The PDK used here is IHP SG13G2 with a modified .lib file: the timing, capacitance and power values were changed, while the .lef, .gds and wire RC files are unchanged. All results below are for the modified .lib, and differ from what the original PDK gives.

## src/rtl/i_deser_align.sv

```systemverilog
// Serial-to-parallel deserialiser with word alignment by manual bitslip ("NONE")
// or by hunting for a training pattern ("AUTO").
module i_deser_align #(
    parameter int unsigned WIDTH         = 4,
    parameter string       ALIGN_MODE    = "NONE",
    parameter logic [9:0]  TRAIN_PATTERN = 10'h1A6,
    parameter int unsigned LOCK_COUNT    = 4
) (
    input  logic             CLK_IN,
    input  logic             RST,
    input  logic             D,
    input  logic             EN,
    input  logic             BITSLIP_ADJ,
    output logic [WIDTH-1:0] Q,
    output logic             DATA_VALID,
    output logic             DPA_LOCK,
    output logic             DPA_ERROR
);

    localparam int unsigned      CNT_W   = $clog2(WIDTH);
    localparam bit               AUTO    = (ALIGN_MODE == "AUTO");
    localparam logic [WIDTH-1:0] PATTERN = TRAIN_PATTERN[WIDTH-1:0];

    if (WIDTH < 3 || WIDTH > 10) begin : g_bad_width
        $error("i_deser_align: WIDTH must be in 3..10");
    end
    if (LOCK_COUNT < 1 || LOCK_COUNT > 15) begin : g_bad_lock_count
        $error("i_deser_align: LOCK_COUNT must be in 1..15");
    end
    if (ALIGN_MODE != "NONE" && ALIGN_MODE != "AUTO") begin : g_bad_mode
        $error("i_deser_align: ALIGN_MODE must be \"NONE\" or \"AUTO\"");
    end

    typedef enum logic [1:0] {HUNT, SETTLE, LOCKED, ERROR} state_t;

    // The newest bit of a word is taken straight from D, so only WIDTH-1 older bits are stored.
    logic [WIDTH-2:0] shreg;
    logic [CNT_W-1:0] bit_cnt;
    logic             slip_pend;
    logic             adj_q;
    logic [3:0]       match_cnt;
    logic [3:0]       slip_cnt;
    state_t           state;

    logic             adj_rise_c;
    logic [WIDTH-1:0] word_c;
    logic             word_done_c;
    logic             hunt_slip_c;
    logic             slip_req_c;

    assign adj_rise_c  = BITSLIP_ADJ & ~adj_q;
    assign word_c      = {shreg, D};
    assign word_done_c = EN && !slip_pend && (bit_cnt == CNT_W'(WIDTH - 1));
    assign hunt_slip_c = AUTO && !adj_rise_c && (state == HUNT) && DATA_VALID
                         && (Q != PATTERN) && (slip_cnt < 4'(WIDTH));
    assign slip_req_c  = AUTO ? hunt_slip_c : adj_rise_c;

    // Bit capture, word framing and slip handling
    always_ff @(posedge CLK_IN) begin
        if (RST) begin
            shreg      <= '0;
            bit_cnt    <= '0;
            slip_pend  <= 1'b0;
            adj_q      <= 1'b0;
            Q          <= '0;
            DATA_VALID <= 1'b0;
        end else begin
            adj_q      <= BITSLIP_ADJ;
            DATA_VALID <= word_done_c;
            if (EN) begin
                shreg <= word_c[WIDTH-2:0];
                if (slip_pend) begin
                    slip_pend <= 1'b0;
                end else if (word_done_c) begin
                    bit_cnt <= '0;
                end else begin
                    bit_cnt <= bit_cnt + CNT_W'(1);
                end
            end
            if (word_done_c) begin
                Q <= word_c;
            end
            // A request arriving while one is still outstanding is dropped.
            if (slip_req_c && !slip_pend) begin
                slip_pend <= 1'b1;
            end
        end
    end

    // Training-pattern alignment FSM; judges each word while it is presented on Q
    always_ff @(posedge CLK_IN) begin
        if (RST || !AUTO || adj_rise_c) begin
            state     <= HUNT;
            match_cnt <= '0;
            slip_cnt  <= '0;
            DPA_LOCK  <= 1'b0;
            DPA_ERROR <= 1'b0;
        end else begin
            case (state)
                HUNT: begin
                    if (DATA_VALID) begin
                        if (Q == PATTERN) begin
                            match_cnt <= match_cnt + 4'd1;
                            if (match_cnt + 4'd1 == 4'(LOCK_COUNT)) begin
                                state    <= LOCKED;
                                DPA_LOCK <= 1'b1;
                            end
                        end else if (slip_cnt < 4'(WIDTH)) begin
                            match_cnt <= '0;
                            slip_cnt  <= slip_cnt + 4'd1;
                            state     <= SETTLE;
                        end else begin
                            state     <= ERROR;
                            DPA_ERROR <= 1'b1;
                        end
                    end
                end
                // The first word after a slip is passed through but not judged.
                SETTLE: begin
                    if (DATA_VALID) begin
                        state <= HUNT;
                    end
                end
                default: begin
                end
            endcase
        end
    end

endmodule
```

## config.mk

```make
export PLATFORM = ihp-sg13g2
export DESIGN_NAME = i_deser_align
export DESIGN_NICKNAME = d
export VERILOG_FILES = /design/src/rtl/i_deser_align.sv
export SDC_FILE = /design/constraint.sdc
export NUM_CORES = 1
export LEC_CHECK = 0
export BUFFER_PORTS_ARGS = -buffer_cell sg13g2_buf_4
export CAP_MARGIN = 15
export CELL_PAD_IN_SITES_DETAIL_PLACEMENT = 0
export CELL_PAD_IN_SITES_GLOBAL_PLACEMENT = 1
export CORE_AREA = 25 25 88 91
export CTS_CLUSTER_DIAMETER = 100
export DETAILED_ROUTE_END_ITERATION = 8
export DIE_AREA = 0 0 113 116
export LIB_FILES = /design/modified/sg13g2_stdcell_typ_1p20V_25C.lib
export PLACE_DENSITY = 0.57
export SETUP_SLACK_MARGIN = 0.02
export SLEW_MARGIN = 0
export SYNTH_ARGS = -nofsm -noshare
export SYNTH_HDL_FRONTEND = slang
export SYNTH_SLANG_ARGS = --single-unit
```

## constraint.sdc

```tcl
create_clock -name CLK_IN -period 1.5 [get_ports CLK_IN]
set_input_delay 0.3 -clock CLK_IN [delete_from_list [all_inputs] [get_ports CLK_IN]]
set_output_delay 0.3 -clock CLK_IN [all_outputs]
set_load 0.02 [all_outputs]
```

## ihp-sg13g2_excerpts/config.mk

```make
# From ihp-sg13g2/config.mk (excerpt)
# A value set with ?= is a default, which the design's own settings replace.
export DONT_USE_CELLS += \
sg13g2_lgcp_1 \
sg13g2_sighold \
sg13g2_slgcp_1 \
sg13g2_dfrbp_2
export MIN_ROUTING_LAYER    ?= Metal2
export MAX_ROUTING_LAYER    ?= Metal5
```

## ihp-sg13g2_excerpts/tech.lef

```lef
# From ihp-sg13g2/lef/sg13g2_tech.lef (excerpt)
LAYER Metal1
  TYPE ROUTING ;
  DIRECTION HORIZONTAL ;
  PITCH 0.42 ;
  WIDTH 0.16 ;
END Metal1
LAYER Metal2
  TYPE ROUTING ;
  DIRECTION VERTICAL ;
  PITCH 0.48 ;
  WIDTH 0.20 ;
END Metal2
LAYER Metal3
  TYPE ROUTING ;
  DIRECTION HORIZONTAL ;
  PITCH 0.42 ;
  WIDTH 0.20 ;
END Metal3
LAYER Metal4
  TYPE ROUTING ;
  DIRECTION VERTICAL ;
  PITCH 0.48 ;
  WIDTH 0.20 ;
END Metal4
LAYER Metal5
  TYPE ROUTING ;
  DIRECTION HORIZONTAL ;
  PITCH 0.42 ;
  WIDTH 0.20 ;
END Metal5
# From ihp-sg13g2/lef/sg13g2_stdcell.lef (excerpt)
SITE CoreSite
  CLASS CORE ;
  SIZE 0.48 BY 3.78 ;
END CoreSite
```

## ihp-sg13g2_excerpts/setRC.tcl

```tcl
# From ihp-sg13g2/setRC.tcl (excerpt)
# kohm/um and pF/um, for estimates until the routed wires are extracted.
set_layer_rc -layer Metal2 -resistance 2.53519E-03 -capacitance 1.69121E-04
set_layer_rc -layer Metal3 -resistance 1.54329E-03 -capacitance 1.82832E-04
set_layer_rc -layer Metal4 -resistance 6.31424E-04 -capacitance 1.66454E-04
set_layer_rc -layer Metal5 -resistance 6.84051E-04 -capacitance 8.57431E-05
set_wire_rc -signal -resistance 2.07259E-03 -capacitance 1.73072E-04
set_wire_rc -clock -resistance 2.48603E-03 -capacitance 1.44812E-04
```

## ihp-sg13g2_excerpts/modified/cells.lib

```liberty
/* modified .lib (not the original values) */
/* An excerpt, not the whole library; the values are the modified ones that the flow read. It holds,
   for a selection of cell families, the type with the most total area after synthesis of the first
   run. Some cells of the worst setup path after layout of the first run are included. Delay tables
   are given for some arcs of that path, cut to the rows and columns near its slews and loads. Of an
   arc's conditions, only those that set its delay on the path are kept. The other tables are
   samples, cut to their first index points. Other cells, attributes and tables are omitted. */
/* /design/modified/sg13g2_stdcell_typ_1p20V_25C.lib (modified) */
library (sg13g2_stdcell_typ_1p20V_25C) {
  delay_model : table_lookup;
  capacitive_load_unit (1,pf);
  leakage_power_unit : "1pW";
  time_unit : "1ns";
  voltage_unit : "1V";
  nom_voltage : 1.2;
  power_lut_template (POWER_7x7ds1) {
    variable_1 : input_transition_time;
    variable_2 : total_output_net_capacitance;
  }
  lu_table_template (TIMING_DELAY_7x7ds1) {
    variable_1 : input_net_transition;
    variable_2 : total_output_net_capacitance;
  }
  power_lut_template (passive_POWER_7x1ds1) {
    variable_1 : input_transition_time;
  }
  cell (sg13g2_a21oi_1) {
    area : 9.072;
    cell_leakage_power : 114.477;
    pin (Y) {
      direction : "output";
      function : "!((A1*A2)+B1)";
      max_capacitance : 0.3;
      timing () {
        related_pin : "A1";
        timing_sense : negative_unate;
        timing_type : combinational;
        cell_rise (TIMING_DELAY_7x7ds1) {
          index_1 ("0.0186, 0.0966, 0.174");
          index_2 ("0.001, 0.0234");
          values ( \
            "0.0426883, 0.16262", \
            "0.0661095, 0.192157", \
            "0.0789303, 0.216991" \
          );
        }
      }
    }
    pin (A1) {
      direction : "input";
      capacitance : 0.00253169;
    }
    pin (A2) {
      direction : "input";
      capacitance : 0.00256157;
    }
    pin (B1) {
      direction : "input";
      capacitance : 0.00241776;
    }
  }
  cell (sg13g2_buf_1) {
    area : 7.2576;
    cell_leakage_power : 70.6029;
    pin (X) {
      direction : "output";
      function : "A";
      max_capacitance : 0.3;
      timing () {
        related_pin : "A";
        timing_sense : positive_unate;
        timing_type : combinational;
        cell_rise (TIMING_DELAY_7x7ds1) {
          index_1 ("0.0186, 0.0966");
          index_2 ("0.001, 0.0234, 0.039");
          values ( \
            "0.0695813, 0.161441, 0.222447", \
            "0.116164, 0.208919, 0.270025" \
          );
        }
      }
    }
    pin (A) {
      direction : "input";
      capacitance : 0.00228602;
    }
  }
  cell (sg13g2_dfrbpq_1) {
    area : 48.9888;
    cell_leakage_power : 270.573;
    pin (Q) {
      direction : "output";
      function : "IQ";
      max_capacitance : 0.3;
      timing () {
        related_pin : "CLK";
        timing_sense : non_unate;
        timing_type : rising_edge;
        cell_fall (TIMING_DELAY_7x7ds1) {
          index_1 ("0.0186, 0.0966");
          index_2 ("0.001, 0.0234");
          values ( \
            "0.155828, 0.211209", \
            "0.193813, 0.249322" \
          );
        }
      }
    }
    pin (CLK) {
      direction : "input";
      capacitance : 0.00202187;
      internal_power () {
        rise_power (passive_POWER_7x1ds1) {
          index_1 ("0.0186, 0.0966");
          values ( \
            "0.00706995, 0.00682272" \
          );
        }
      }
    }
    pin (D) {
      direction : "input";
      capacitance : 0.00103632;
    }
    pin (RESET_B) {
      direction : "input";
      capacitance : 0.00371326;
    }
    ff (IQ,IQN) {
      clear : "RESET_B'";
      clocked_on : "CLK";
      next_state : "D";
    }
  }
  cell (sg13g2_inv_1) {
    area : 5.4432;
    cell_leakage_power : 39.692;
    pin (Y) {
      direction : "output";
      function : "!(A)";
      max_capacitance : 0.3;
      timing () {
        related_pin : "A";
        timing_sense : negative_unate;
        timing_type : combinational;
        cell_rise (TIMING_DELAY_7x7ds1) {
          index_1 ("0.0186, 0.0966");
          index_2 ("0.001, 0.0234, 0.039");
          values ( \
            "0.0180969, 0.0747093, 0.112761", \
            "0.0350534, 0.112094, 0.151661" \
          );
        }
      }
    }
    pin (A) {
      direction : "input";
      capacitance : 0.00263805;
    }
  }
  cell (sg13g2_mux2_1) {
    area : 18.144;
    cell_leakage_power : 120.706;
    pin (X) {
      direction : "output";
      function : "(!S*A0)+(S*A1)";
      max_capacitance : 0.3;
      timing () {
        related_pin : "S";
        timing_sense : negative_unate;
        timing_type : combinational;
        when : "(A0 * !A1)";
        cell_fall (TIMING_DELAY_7x7ds1) {
          index_1 ("0.0966, 0.174, 0.3294");
          index_2 ("0.001, 0.0234");
          values ( \
            "0.187471, 0.259417", \
            "0.21066, 0.282477", \
            "0.243922, 0.315842" \
          );
        }
      }
      internal_power () {
        related_pin : "S";
        rise_power (POWER_7x7ds1) {
          index_1 ("0.0186, 0.0966");
          index_2 ("0.001, 0.0234");
          values ( \
            "0.00526453, 0.00548527", \
            "0.00521155, 0.0054211" \
          );
        }
      }
    }
    pin (A0) {
      direction : "input";
      capacitance : 0.00297519;
    }
    pin (A1) {
      direction : "input";
      capacitance : 0.00308653;
    }
    pin (S) {
      direction : "input";
      capacitance : 0.00540383;
    }
  }
  cell (sg13g2_nand2b_1) {
    area : 9.072;
    cell_leakage_power : 119.615;
    pin (Y) {
      direction : "output";
      function : "!(!A_N*B)";
      max_capacitance : 0.3;
    }
    pin (A_N) {
      direction : "input";
      capacitance : 0.00242155;
    }
    pin (B) {
      direction : "input";
      capacitance : 0.0032674;
    }
  }
  cell (sg13g2_nand3b_1) {
    area : 12.7008;
    pin (Y) {
      direction : "output";
      function : "!(!A_N*B*C)";
      max_capacitance : 0.3;
      timing () {
        related_pin : "A_N";
        timing_sense : positive_unate;
        timing_type : combinational;
        cell_fall (TIMING_DELAY_7x7ds1) {
          index_1 ("0.0186, 0.0966");
          index_2 ("0.001, 0.0234");
          values ( \
            "0.110415, 0.310383", \
            "0.156178, 0.356174" \
          );
        }
      }
    }
    pin (A_N) {
      direction : "input";
      capacitance : 0.00240036;
    }
    pin (B) {
      direction : "input";
      capacitance : 0.00321094;
    }
    pin (C) {
      direction : "input";
      capacitance : 0.00322903;
    }
  }
  cell (sg13g2_nor2_2) {
    area : 10.8864;
    pin (Y) {
      direction : "output";
      function : "!(A+B)";
      max_capacitance : 0.3;
      timing () {
        related_pin : "B";
        timing_sense : negative_unate;
        timing_type : combinational;
        cell_rise (TIMING_DELAY_7x7ds1) {
          index_1 ("0.174, 0.3294, 0.6408");
          index_2 ("0.0234, 0.039");
          values ( \
            "0.169694, 0.223046", \
            "0.215247, 0.280021", \
            "0.279846, 0.36427" \
          );
        }
      }
    }
    pin (A) {
      direction : "input";
      capacitance : 0.00609349;
    }
    pin (B) {
      direction : "input";
      capacitance : 0.00588454;
    }
  }
  cell (sg13g2_nor2b_1) {
    area : 9.072;
    cell_leakage_power : 65.129;
    pin (Y) {
      direction : "output";
      function : "!(A+!B_N)";
      max_capacitance : 0.3;
      internal_power () {
        related_pin : "B_N";
        rise_power (POWER_7x7ds1) {
          index_1 ("0.0186, 0.0966, 0.174");
          index_2 ("0.001, 0.0234");
          values ( \
            "0.00279414, 0.00290125", \
            "0.00273034, 0.00286744", \
            "0.00270898, 0.00283491" \
          );
        }
      }
    }
    pin (A) {
      direction : "input";
      capacitance : 0.00306965;
    }
    pin (B_N) {
      direction : "input";
      capacitance : 0.00237923;
    }
  }
  cell (sg13g2_tiehi) {
    area : 7.2576;
    cell_leakage_power : 38.9043;
    pin (L_HI) {
      direction : "output";
      function : "1";
    }
  }
  cell (sg13g2_xnor2_1) {
    area : 14.5152;
    cell_leakage_power : 118.808;
    pin (Y) {
      direction : "output";
      function : "!(A^B)";
      max_capacitance : 0.3;
      timing () {
        related_pin : "A";
        timing_sense : non_unate;
        timing_type : combinational;
        cell_rise (TIMING_DELAY_7x7ds1) {
          index_1 ("0.0186, 0.0966");
          index_2 ("0.001, 0.0234, 0.039");
          values ( \
            "0.0652753, 0.223698, 0.331616", \
            "0.0983254, 0.2623, 0.370655" \
          );
        }
      }
    }
    pin (A) {
      direction : "input";
      capacitance : 0.00404769;
    }
    pin (B) {
      direction : "input";
      capacitance : 0.00366358;
    }
  }
}
```

(results with the modified .lib)
Cells and area after synthesis of the first run, for the excerpt's cell types:

Cells by type
* dfrbpq_1: count 12, area of all instances 587.9 µm²
* nor2b_1: count 10, area of all instances 90.7 µm²
* mux2_1: count 4, area of all instances 72.6 µm²
* nand2b_1: count 4, area of all instances 36.3 µm²
* xnor2_1: count 2, area of all instances 29.0 µm²
* a21oi_1: count 3, area of all instances 27.2 µm²
* buf_1: count 3, area of all instances 21.8 µm²
* nand3b_1: count 1, area of all instances 12.7 µm²
* nor2_2: count 1, area of all instances 10.9 µm²
* tiehi: count 1, area of all instances 7.3 µm²
* inv_1: count 1, area of all instances 5.4 µm²
* other types (5): count 9, area of all instances 79.8 µm²
* total: count 51, area of all instances 981.6 µm²

Worst setup path after layout of the first run, arc by arc:

With extracted wires. A load is pins plus wire; the timer also models wire resistance, so a delay can differ from the table's value at that load.

* path type: flip-flop to flip-flop
* clock arrival at the launching flip-flop: 0.2282 ns

Arcs
* dfrbpq_1: arc CLK -> Q, edge in and out rise -> fall, wire delay to the input 0.0000 ns, input slew 0.0816 ns, output load 0.0149 pF, arc delay 0.2210 ns, arrival at the output 0.4492 ns
* nand3b_1: arc A_N -> Y, edge in and out fall -> fall, wire delay to the input 0.0001 ns, input slew 0.0545 ns, output load 0.0151 pF, arc delay 0.2575 ns, arrival at the output 0.7068 ns
* nor2_2: arc B -> Y, edge in and out fall -> rise, wire delay to the input 0.0002 ns, input slew 0.2132 ns, output load 0.0274 pF, arc delay 0.1953 ns, arrival at the output 0.9024 ns
* mux2_1: arc S -> X, edge in and out rise -> fall, wire delay to the input 0.0003 ns, input slew 0.1630 ns, output load 0.0027 pF, arc delay 0.2128 ns, arrival at the output 1.1154 ns

* arrival: 1.1155 ns
* data required time: 1.6156 ns
* setup slack: 0.5001 ns

(results with the modified .lib)
==> flow_summary_export.csv, run 1 <==
group,metric,value,unit
run_status,status,"finished clean",
timing,final-max-slew-violation-count,0,
placed_design,dpl_worst_slack,0.3438,ns
route,totalWireLength,1516,um
floorplan,starting_density_of_the_core,24.48,%
power_and_ir_drop,irDropWorstVdd,2.564,mV
floorplan,die-width,113,um
final_layout,layout.filler_cells,265,
global_route,grt_overflow,0,
floorplan,row_count,17,
timing,worstMarginPinSlew,0.2232,ns
final_layout,antenna_cells,0,
worst_setup_path,critPathCaptureType,"flip-flop",
final_layout,seq_area,587.9,sq um
floorplan,floorplan.io_pins,12,
floorplan,coreArea,4010,sq um
cts,cts_max_path_buffers,2,
global_route,grt_first_pass_wirelength,2440,um
route,remaining_drc_errors,0,
timing,final_critical_path_setup_slack,0.5001,ns
timing,fmax,1.000,GHz
final_layout,layout-drive-gt1-share,18.67,%
route,vias_post_dr,356,
worst_setup_path,timing.setup.critical_path_class,"flip-flop to flip-flop",
global_route,initial_antenna_violation_count,0,
placed_design,port-buffer-count,9,
cts,cts.hold.buffers_added,0,
timing,period_share,66.66,%
timing,pins_over_their_fanout_limit,0,
synth,synth-compound-area-share,2.773,%
power_and_ir_drop,p_leak,119.4,nW
cts,clk-insertion-delay-late,0.23,ns
timing,post-route-min-period,0.9999,ns
worst_setup_path,timing.critical_path.from_type,"flip-flop",
global_route,gr-usage-all-layers,1.800,%
final_layout,final_util,30.59,%
global_route,first_global_vias,401,
route,drtIter0Drc,17,
final_layout,syn_to_final_growth,24.95,%
final_layout,nNetsFinal,82,
synth,yosysWarningCount,1,
cts,htreeDepth,1,
route,drt-pass1-iter-count,3,
final_layout,multiInputGateArea,352.0,sq um
cts,postCtsSetupBuffers,0,
floorplan,num_tap_cells,0,
cts,tritoncts,"built",
cts,root_buffer,"buf_2",
cts,post_cts.resized_instances,0,
synth,netlist_area,981.6,sq um
synth,synth-simple-area-share,20.70,%
cts,cts-buffers-inserted,3,
route,post_drt_wl_per_cell,20.21,um
run,number_of_maximum_capacitance_constraint_violations,0,
timing,setup_total_negative_slack,0,ns
synth,synthCells,51,
timing,final_report_hold_violation_count,0,
cts,cts_sinks,12,
worst_setup_path,cp_max_fo,4,
cts,cts.clk_slew.worst_paths,0.08,ns
synth,ys_ff_latch,12,
worst_setup_path,worst-endpoint-arrival,1.12,ns
synth,postSynthAreaPerCell,19.25,sq um
route,vias_per_cell,4.747,
timing,unrepaired_setup_endpoints_after_global_routing,"no",
synth,yosys_cell_types,16,
worst_setup_path,worstPathRequired,1.62,ns
timing,setup-violations-final,0,
floorplan,die_height,116,um
placed_design,gp_congestion,0.4942,
synth,yosys.area_share.xor_xnor,2.957,%
power_and_ir_drop,power_per_cell_area,321.0,nW/um^2
synth,largest_family_of_logic_cells_by_synthesized_area,"simple AND/OR/NAND/NOR gates",
synth,yosys-mux-area-fraction,9.427,%
floorplan,dieArea,13110,sq um
timing,finClkSkew,0.006302,ns
min_path,worst_hold_path_type,"input pin to flip-flop",
synth,yosysSeqAreaShare,59.89,%
route,route.antenna.remaining_nets,0,
timing,slew_headroom,91.10,%
global_route,grt_start_max_net_pins,9,
layout by cell type, fill, tap and decap left out:
cell type / netlist / layout
xnor2_1: 2 / 2
nand2_1: 3 / 3
nor2_2: 1 / 1
nand3b_1: 1 / 1
inv_1: 1 / 1
nor3_1: 1 / 1
mux2_2: 1 / 1
tielo: 1 / 2
nand2b_1: 4 / 4
nor2_1: 3 / 3
tiehi: 1 / 12
a21oi_1: 3 / 3
buf_2: 0 / 3
buf_4: 0 / 9
nor2b_1: 10 / 10
mux2_1: 4 / 4
buf_1: 3 / 3
dfrbpq_1: 12 / 12
per-layer routing:
metal / share of wire, % / routed length (um) / vias up / global-route usage [%]
Metal5: 0 / 0 / - / 0
Metal4: 0 / 0 / 0 / 0
Metal3: 49 / 744 / 0 / 3.527
Metal2: 51 / 771 / 153 / 3.657
Metal1: - / - / 203 / -
power by group:
group	total, mW	internal (mW)	switching [mW]
combinational	0.0311	0.0130	0.0181
sequential	0.286	0.282	0.00370
clock	0.0768	0.0246	0.0521
total	0.394	0.320	0.0739
cell type report:
class                           count  area share [%]
Timing Repair Buffer               12           12.43
Clock buffer                        3           2.219
Tie cell                           14           8.284
Multi-Input combinational cell     33           28.70
Inverter                            1          0.4438
Sequential cell                    12           47.93
metrics by stage:
| step | std cells | instance area [sq um] | power, mW | hold WS (ns) |
|---|---|---|---|---|
| 2_1_floorplan | 63 | 1069 | 0.3118 | 0.2854 |
| 3_3_place_gp | 72 | 1199 | 0.3233 | 0.3100 |
| 3_5_place_dp | 72 | 1199 | 0.3232 | 0.3091 |
| 4_1_cts | 75 | 1227 | 0.3982 | 0.2335 |
| 5_1_grt | 75 | 1227 | 0.4162 | 0.2157 |
| 6_report | 75 | 1227 | 0.3937 | 0.2453 |
sequential cells by signal, summed over array words and instances, names as in the netlist:
name	flops
DATA_VALID	1
adj_q	1
bit_cnt	2
Q	4
shreg	3
slip_pend	1
worst max-delay path, stage by stage (launching register included):
cell and delay (ns):
dfrbpq_1 0.22, nand3b_1 0.26, nor2_2 0.20, mux2_1 0.21
path summary, 6_finish.rpt:
kind	startpoint	end	slack [ns]	cells past startpoint
worst max-delay path	slip_pend$_SDFFE_PP0P_	Q[1]$_SDFFE_PP0P_	0.50	3
worst min-delay path	BITSLIP_ADJ	adj_q$_SDFF_PP0_	0.25	2
worst max register to register	slip_pend$_SDFFE_PP0P_	Q[1]$_SDFFE_PP0P_	0.50	3
worst min register to register	shreg[0]$_SDFFE_PP0P_	shreg[1]$_SDFFE_PP0P_	0.33	2
cell usage after synthesis:
cell | instances | area share (%)
xnor2_1 | 2 | 3.0
nor2_2 | 1 | 1.1
nand2_1 | 3 | 2.2
tiehi | 1 | 0.74
nor2b_1 | 10 | 9.2
mux2_1 | 4 | 7.4
nand2b_1 | 4 | 3.7
nor2_1 | 3 | 2.2
buf_1 | 3 | 2.2
nand3b_1 | 1 | 1.3
a21oi_1 | 3 | 2.8
dfrbpq_1 | 12 | 60
nor3_1 | 1 | 0.92
mux2_2 | 1 | 2.0
inv_1 | 1 | 0.55
tielo | 1 | 0.74
cells by family after synthesis:
logic type | Yosys count
mux | 5
buf+inv | 4
xor+xnor | 2
compound gates | 3
other cells | 2
simple gates | 23
flops | 12
(Power assumes the default switching activity.)
==> run 2: changes to the inputs <==
--- a/config.mk
+++ b/config.mk
@@ -5,6 +5,7 @@
 export SDC_FILE = /design/constraint.sdc
 export NUM_CORES = 1
 export LEC_CHECK = 0
+export ABC_AREA = 1
 export BUFFER_PORTS_ARGS = -buffer_cell sg13g2_buf_4
 export CAP_MARGIN = 15
 export CELL_PAD_IN_SITES_DETAIL_PLACEMENT = 0
@@ -14,7 +15,7 @@
 export DETAILED_ROUTE_END_ITERATION = 8
 export DIE_AREA = 0 0 113 116
 export LIB_FILES = /design/modified/sg13g2_stdcell_typ_1p20V_25C.lib
-export PLACE_DENSITY = 0.57
+export PLACE_DENSITY = 0.58
 export SETUP_SLACK_MARGIN = 0.02
 export SLEW_MARGIN = 0
 export SYNTH_ARGS = -nofsm -noshare
==> constraint.sdc (replaced) <==
create_clock -name CLK_IN -period 1 [get_ports CLK_IN]
set_input_delay 0.2 -clock CLK_IN [delete_from_list [all_inputs] [get_ports CLK_IN]]
set_output_delay 0.2 -clock CLK_IN [all_outputs]
set_load 0.02 [all_outputs]
(results with the modified .lib)
==> flow_summary_export.csv, run 2 <==
group,metric,value,unit
run_status,status,"finished clean",
final_layout,multiInputGateArea,304.8,sq um
synth,synthCells,62,
final_layout,final_design_area_no_fill,1221,sq um
final_layout,max_flop_register,"Q",
worst_setup_path,critPathCaptureType,"primary output",
worst_setup_path,critical_path_depth,1,
placed_design,placed_cells,82,
route,post_drt_wl_per_cell,18.93,um
final_layout,layout-drive-gt1-share,18.82,%
cts,postCtsSetupBuffers,0,
timing,post-route-min-period,0.7849,ns
timing,period_share,78.49,%
power_and_ir_drop,share_seq_of_total_power,72.7,%
worst_setup_path,ff2ff_path_depth,4,
global_route,initial_antenna_violation_count,0,
global_route,first_global_vias,460,
synth,netlist_area,983.4,sq um
power_and_ir_drop,irDropWorstVdd,2.074,mV
cts,cts_sinks,12,
route,totalWireLength,1609,um
worst_setup_path,crit_path_cell_trace,"buf_4",
timing,fmax,1.274,GHz
power_and_ir_drop,p_sw_share,19.62,%
timing,timing.hold.ws,0.1352,ns
cts,htreeDepth,1,
floorplan,row_count,17,
placed_design,port-buffer-count,9,
worst_setup_path,timing.setup.critical_path_class,"flip-flop to primary output",
timing,setup-violations-final,0,
timing,final-max-slew-violation-count,0,
cts,cts-buffers-inserted,3,
timing,worstMarginPinSlew,0.1411,ns
synth,yosysSeqAreaShare,59.78,%
synth,postSynthAreaPerCell,15.86,sq um
min_path,holdPathStages,3,
worst_setup_path,path_delay_family,"flip-flops",
placed_design,gp_congestion,0.4808,
worst_setup_path,crit_slowest_cell,"dfrbpq_1",
cts,tritoncts,"built",
power_and_ir_drop,power_per_cell_area,481.4,nW/um^2
power_and_ir_drop,total_switching_power,0.1153,mW
final_layout,most-common-layout-cells,"12 x dfrbpq_1, 12 x tiehi, 12 x a21oi_1, 9 x buf_4, 8 x inv_1",
synth,yosys_cell_types,13,
route,route.antenna.remaining_nets,0,
final_layout,seq_area,587.9,sq um
timing,slew_headroom,94.37,%
power_and_ir_drop,power_frac_clock,19.9,%
cts,post_cts.resized_instances,0,
synth,yosysWarningCount,1,
synth,post-synth-top-area-cell,"dfrbpq_1",
placed_design,cell_area_after_placement,1194,sq um
final_layout,largest_registers,"Q (4), shreg (3), bit_cnt (2)",
cts,cts.hold.buffers_added,0,
synth,synth.area.top_cells,"dfrbpq_1 60%, a21oi_1 11%, nand2_1 5.2%",
cts,clk-insertion-delay-late,0.23,ns
synth,synth.top_cell.area_share,59.78,%
route,drtIter0Drc,5,
worst_setup_path,worstPathRequired,0.80,ns
synth,synthTopCellsByCount,"12 x a21oi_1, 12 x dfrbpq_1, 8 x inv_1, 7 x nand2_1, 7 x nor2_1",
power_and_ir_drop,internal_power,0.4724,mW
cts,root_buffer,"buf_2",
floorplan,starting_density_of_the_core,24.52,%
floorplan,die_height,116,um
timing,unrepaired_setup_endpoints_after_global_routing,"no",
global_route,grt_start_max_net_pins,9,
min_path,worst_hold_path_type,"input pin to flip-flop",
worst_setup_path,cp_max_fo,2,
route,vias_post_dr,396,
worst_setup_path,worst-endpoint-arrival,0.58,ns
timing,pins_over_their_fanout_limit,0,
global_route,grt_first_pass_wirelength,2635,um
worst_setup_path,timing.critical_path.from_type,"flip-flop",
run,number_of_maximum_capacitance_constraint_violations,0,
floorplan,num_tap_cells,0,
worst_setup_path,max_stage_delay,0.21,ns
power_and_ir_drop,p_comb_share,7.4,%
final_layout,antenna_cells,0,
floorplan,die-width,113,um
global_route,grt_overflow,0,
synth,ys_dominant_reg_cell,"dfrbpq_1",
timing,finClkSkew,0.005557,ns
route,vias_per_cell,4.659,
final_layout,final_util,30.45,%
final_layout,syn_to_final_growth,24.17,%
cts,cts.clk_slew.worst_paths,0.08,ns
final_layout,largest_register_ff_count,4,
floorplan,dieArea,13110,sq um
synth,ys_ff_latch,12,
cts,cts_max_path_buffers,2,
global_route,gr-usage-all-layers,1.965,%
timing,final_report_hold_violation_count,0,
floorplan,floorplan.io_pins,12,
placed_design,dp.final_hpwl,1319,um
floorplan,coreArea,4010,sq um
worst_setup_path,worst-path-buf-inv,1,
final_layout,layout.filler_cells,290,
route,drt-pass1-iter-count,3,
timing,setup_total_negative_slack,0,ns
final_layout,stdcell_count,85,
power_and_ir_drop,p_leak,116.3,nW
route,remaining_drc_errors,0,
final_layout,nNetsFinal,92,
run 2: power groups by stage:
stage	clock, mW	combinational (mW)	sequential (mW)
detailed placement	0	0.0429	0.437
global placement	0	0.0421	0.438
floorplan	0	0.0275	0.436
global route	0.152	0.0501	0.426
finish	0.117	0.0436	0.428
CTS	0.128	0.0431	0.427
run 2: cells by family after synthesis:
| kind of cell | count (synthesis) | share of synthesized area [%] |
|---|---|---|
| buffers and inverters | 12 | 7.749 |
| DFF | 12 | 59.78 |
| other | 2 | 1.476 |
| AOI/OAI and AO/OA | 12 | 11.07 |
| and+or+nand+nor | 24 | 19.93 |
run 2: final timing paths:
kind                      startpoint                endpoint  slack, ns
max reg2reg  bit_cnt[0]$_SDFFE_PP0P_       Q[2]$_SDFFE_PP0P_       0.23
max                Q[1]$_SDFFE_PP0P_                    Q[1]       0.22
min                      BITSLIP_ADJ        adj_q$_SDFF_PP0_       0.14
min reg2reg         adj_q$_SDFF_PP0_  slip_pend$_SDFFE_PP0P_       0.33
run 2: layer usage:
| metal | global-route usage (%) | share of wire (%) | vias up | routed length, um |
|---|---|---|---|---|
| Metal3 | 3.303 | 47 | 2 | 761 |
| Metal2 | 4.677 | 52 | 159 | 837 |
| Metal5 | 0 | 0 | - | 0 |
| Metal4 | 0 | 0.68 | 0 | 11 |
| Metal1 | - | - | 235 | - |
run 2: through the flow:
stage                     setup WS (ns)  total power, mW
after global routing             0.1362           0.6290
after CTS                        0.1824           0.5982
after global placement           0.1490           0.4797
after detailed placement         0.1052           0.4803
final                            0.2151           0.5879
after floorplan                  0.3353           0.4636
run 2: cell type report:
class | instances | area share (%)
sequential | 12 | 48.14
timing repair buffer | 10 | 11.29
multi-input combinational | 36 | 24.96
tie | 14 | 8.321
clock buffer | 3 | 2.229
inverter | 10 | 5.052
==> run 3: changes to the inputs <==
==> constraint.sdc (replaced) <==
create_clock -name CLK_IN -period 0.8 [get_ports CLK_IN]
set_input_delay 0.16 -clock CLK_IN [delete_from_list [all_inputs] [get_ports CLK_IN]]
set_output_delay 0.16 -clock CLK_IN [all_outputs]
set_load 0.02 [all_outputs]
(results with the modified .lib)
==> flow_summary_export.csv, run 3 (same netlist as run 2, synthesis figures left out) <==
group,metric,value,unit
timing,post-route-min-period,0.7579,ns
placed_design,gp_congestion,0.4759,
cts,htreeDepth,1,
floorplan,num_tap_cells,0,
floorplan,coreArea,4010,sq um
timing,unrepaired_setup_endpoints_after_global_routing,"yes",
placed_design,dp.final_hpwl,1332,um
min_path,worst_hold_path_type,"input pin to flip-flop",
final_layout,antenna_cells,0,
global_route,gr-usage-all-layers,1.910,%
route,vias_post_dr,414,
final_layout,most-common-layout-cells,"12 x tiehi, 11 x a21oi_1, 9 x dfrbpq_1, 9 x buf_1, 8 x inv_1",
worst_setup_path,timing.reg2reg.setup_slack,0.04,ns
final_layout,multiInputGateArea,317.5,sq um
cts,cts.hold.buffers_added,0,
timing,final-max-slew-violation-count,0,
worst_setup_path,worstSetupStartpoint,"slip_pend$_SDFFE_PP0P_",
worst_setup_path,crit_slowest_cell,"dfrbpq_2",
cts,cts_max_path_buffers,2,
min_path,hold-path-endpoint,"adj_q$_SDFF_PP0_",
cts,cts.clk_slew.worst_paths,0.08,ns
placed_design,cell_area_after_placement,1216,sq um
power_and_ir_drop,p_leak,113.4,nW
route,drt-pass1-iter-count,2,
timing,fmax,1.320,GHz
cts,tritoncts,"built",
final_layout,largest_register_ff_count,4,
route,totalWireLength,1670,um
final_layout,layout-drive-gt1-share,24.47,%
timing,pins_over_their_fanout_limit,0,
floorplan,die_height,116,um
route,post_drt_wl_per_cell,17.77,um
timing,final_report_hold_violation_count,0,
min_path,holdPathStages,3,
floorplan,floorplan.io_pins,12,
floorplan,starting_density_of_the_core,24.52,%
timing,final_critical_path_setup_slack,0.04214,ns
floorplan,row_count,17,
timing,setup_total_negative_slack,0,ns
run_status,status,"finished clean",
worst_setup_path,r2r_endpoint,"Q[0]$_SDFFE_PP0P_",
placed_design,placed_cells,85,
global_route,grt_start_max_net_pins,9,
final_layout,layout.filler_cells,276,
worst_setup_path,critPathCaptureType,"flip-flop",
route,remaining_drc_errors,0,
worst_setup_path,worstPathRequired,0.91,ns
final_layout,layout_commonest_cell,"tiehi",
floorplan,dieArea,13110,sq um
timing,finClkSkew,0.002155,ns
timing,setup-violations-final,0,
final_layout,nNetsFinal,101,
worst_setup_path,crit_path_cell_trace,"nor2_2 -> inv_2 -> nor2_2 -> a21oi_1 -> nor2b_1",
final_layout,stdcell_count,94,
worst_setup_path,timing.setup.critical_path_class,"flip-flop to flip-flop",
route,drtIter0Drc,12,
power_and_ir_drop,irDropWorstVdd,2.768,mV
route,route.antenna.remaining_nets,0,
final_layout,final_design_area_no_fill,1339,sq um
worst_setup_path,path_common_cell,"nor2_2",
cts,cts-buffers-inserted,3,
timing,period_share,94.73,%
run,number_of_maximum_capacitance_constraint_violations,0,
final_layout,syn_to_final_growth,36.16,%
global_route,grt_first_pass_wirelength,2592,um
route,vias_per_cell,4.404,
global_route,first_global_vias,451,
placed_design,dpl_worst_slack,-0.04285,ns
worst_setup_path,worst-endpoint-arrival,0.87,ns
min_path,hold_path_startpoint,"BITSLIP_ADJ",
final_layout,largest_registers,"Q (4), shreg (3), bit_cnt (2)",
power_and_ir_drop,power_per_cell_area,558.4,nW/um^2
worst_setup_path,ff2ff_path_depth,5,
worst_setup_path,timing.critical_path.from_type,"flip-flop",
timing,timing.hold.ws,0.1084,ns
global_route,initial_antenna_violation_count,0,
floorplan,die-width,113,um
worst_setup_path,max_stage_delay,0.22,ns
worst_setup_path,r2r_start,"slip_pend$_SDFFE_PP0P_",
timing,worstMarginPinSlew,0.1273,ns
final_layout,max_flop_register,"Q",
worst_setup_path,cp_max_fo,5,
cts,root_buffer,"buf_2",
global_route,grt_overflow,0,
cts,clk-insertion-delay-late,0.23,ns
final_layout,seq_area,593.3,sq um
cts,cts_sinks,12,
placed_design,port-buffer-count,9,
timing,slew_headroom,94.92,%
[run 3: cell count changes in the layout (fill, tap and decap cells not counted), moves of 2 or more]
cell | before | now
buf_1 | 1 | 9
buf_4 | 9 | 7
dfrbpq_1 | 12 | 9
buf_8 | 0 | 3
dfrbpq_2 | 0 | 3
[run 3: final cells by class]
class / count / area share, %
multi-input combinational: 36 / 23.71
timing repair buffer: 19 / 17.75
tie: 14 / 7.588
inverter: 10 / 4.607
sequential: 12 / 44.31
clock buffer: 3 / 2.033
[run 3: how the worst max path moves through the flow]
stage	to	slack [ns]
after floorplan	Q[0]$_SDFFE_PP0P_	0.16
after global placement	Q[0]$_SDFFE_PP0P_	-0.04
after detailed placement	Q[0]$_SDFFE_PP0P_	-0.04
after CTS	Q[1]	0.03
after global routing	Q[0]$_SDFFE_PP0P_	-0.01
final	Q[0]$_SDFFE_PP0P_	0.04
[run 3: power by group]
group          switching (mW)  internal, mW  total, mW
Combinational          0.0411        0.0243     0.0654
Sequential            0.00893         0.528      0.537
Clock                  0.0994        0.0461      0.146
[run 3: per-layer routing]
| metal | part of all wire [%] | track usage [%] | wire length [um] | vias up |
|---|---|---|---|---|
| Metal2 | 57 | 4.958 | 947 | 163 |
| Metal1 | - | - | - | 251 |
| Metal3 | 43 | 2.884 | 722 | 0 |
| Metal4 | 0 | 0 | 0 | 0 |
| Metal5 | 0 | 0 | 0 | - |
[run 3: timing repair]
item | CTS | global route
gates resized for setup | 0 | 8
endpoints found under the setup margin | 4 | 10
setup buffers | 2 | 4
pin swaps | 1 | 2
[run 3: stage by stage]
stage / power, mW / util [%]
final: 0.7478 / 33.39
after CTS: 0.7555 / 31.76
after global routing: 0.7917 / 33.39
after floorplan: 0.5795 / -
after detailed placement: 0.6040 / 30.32
after global placement: 0.6022 / 30.32
[run 3: critical path: cells and delay by family, from the launching register on]
family,cells,cell delay (ns)
simple gates,3,0.29
compound gates,1,0.08
buf+inv,1,0.05
flops,1,0.22
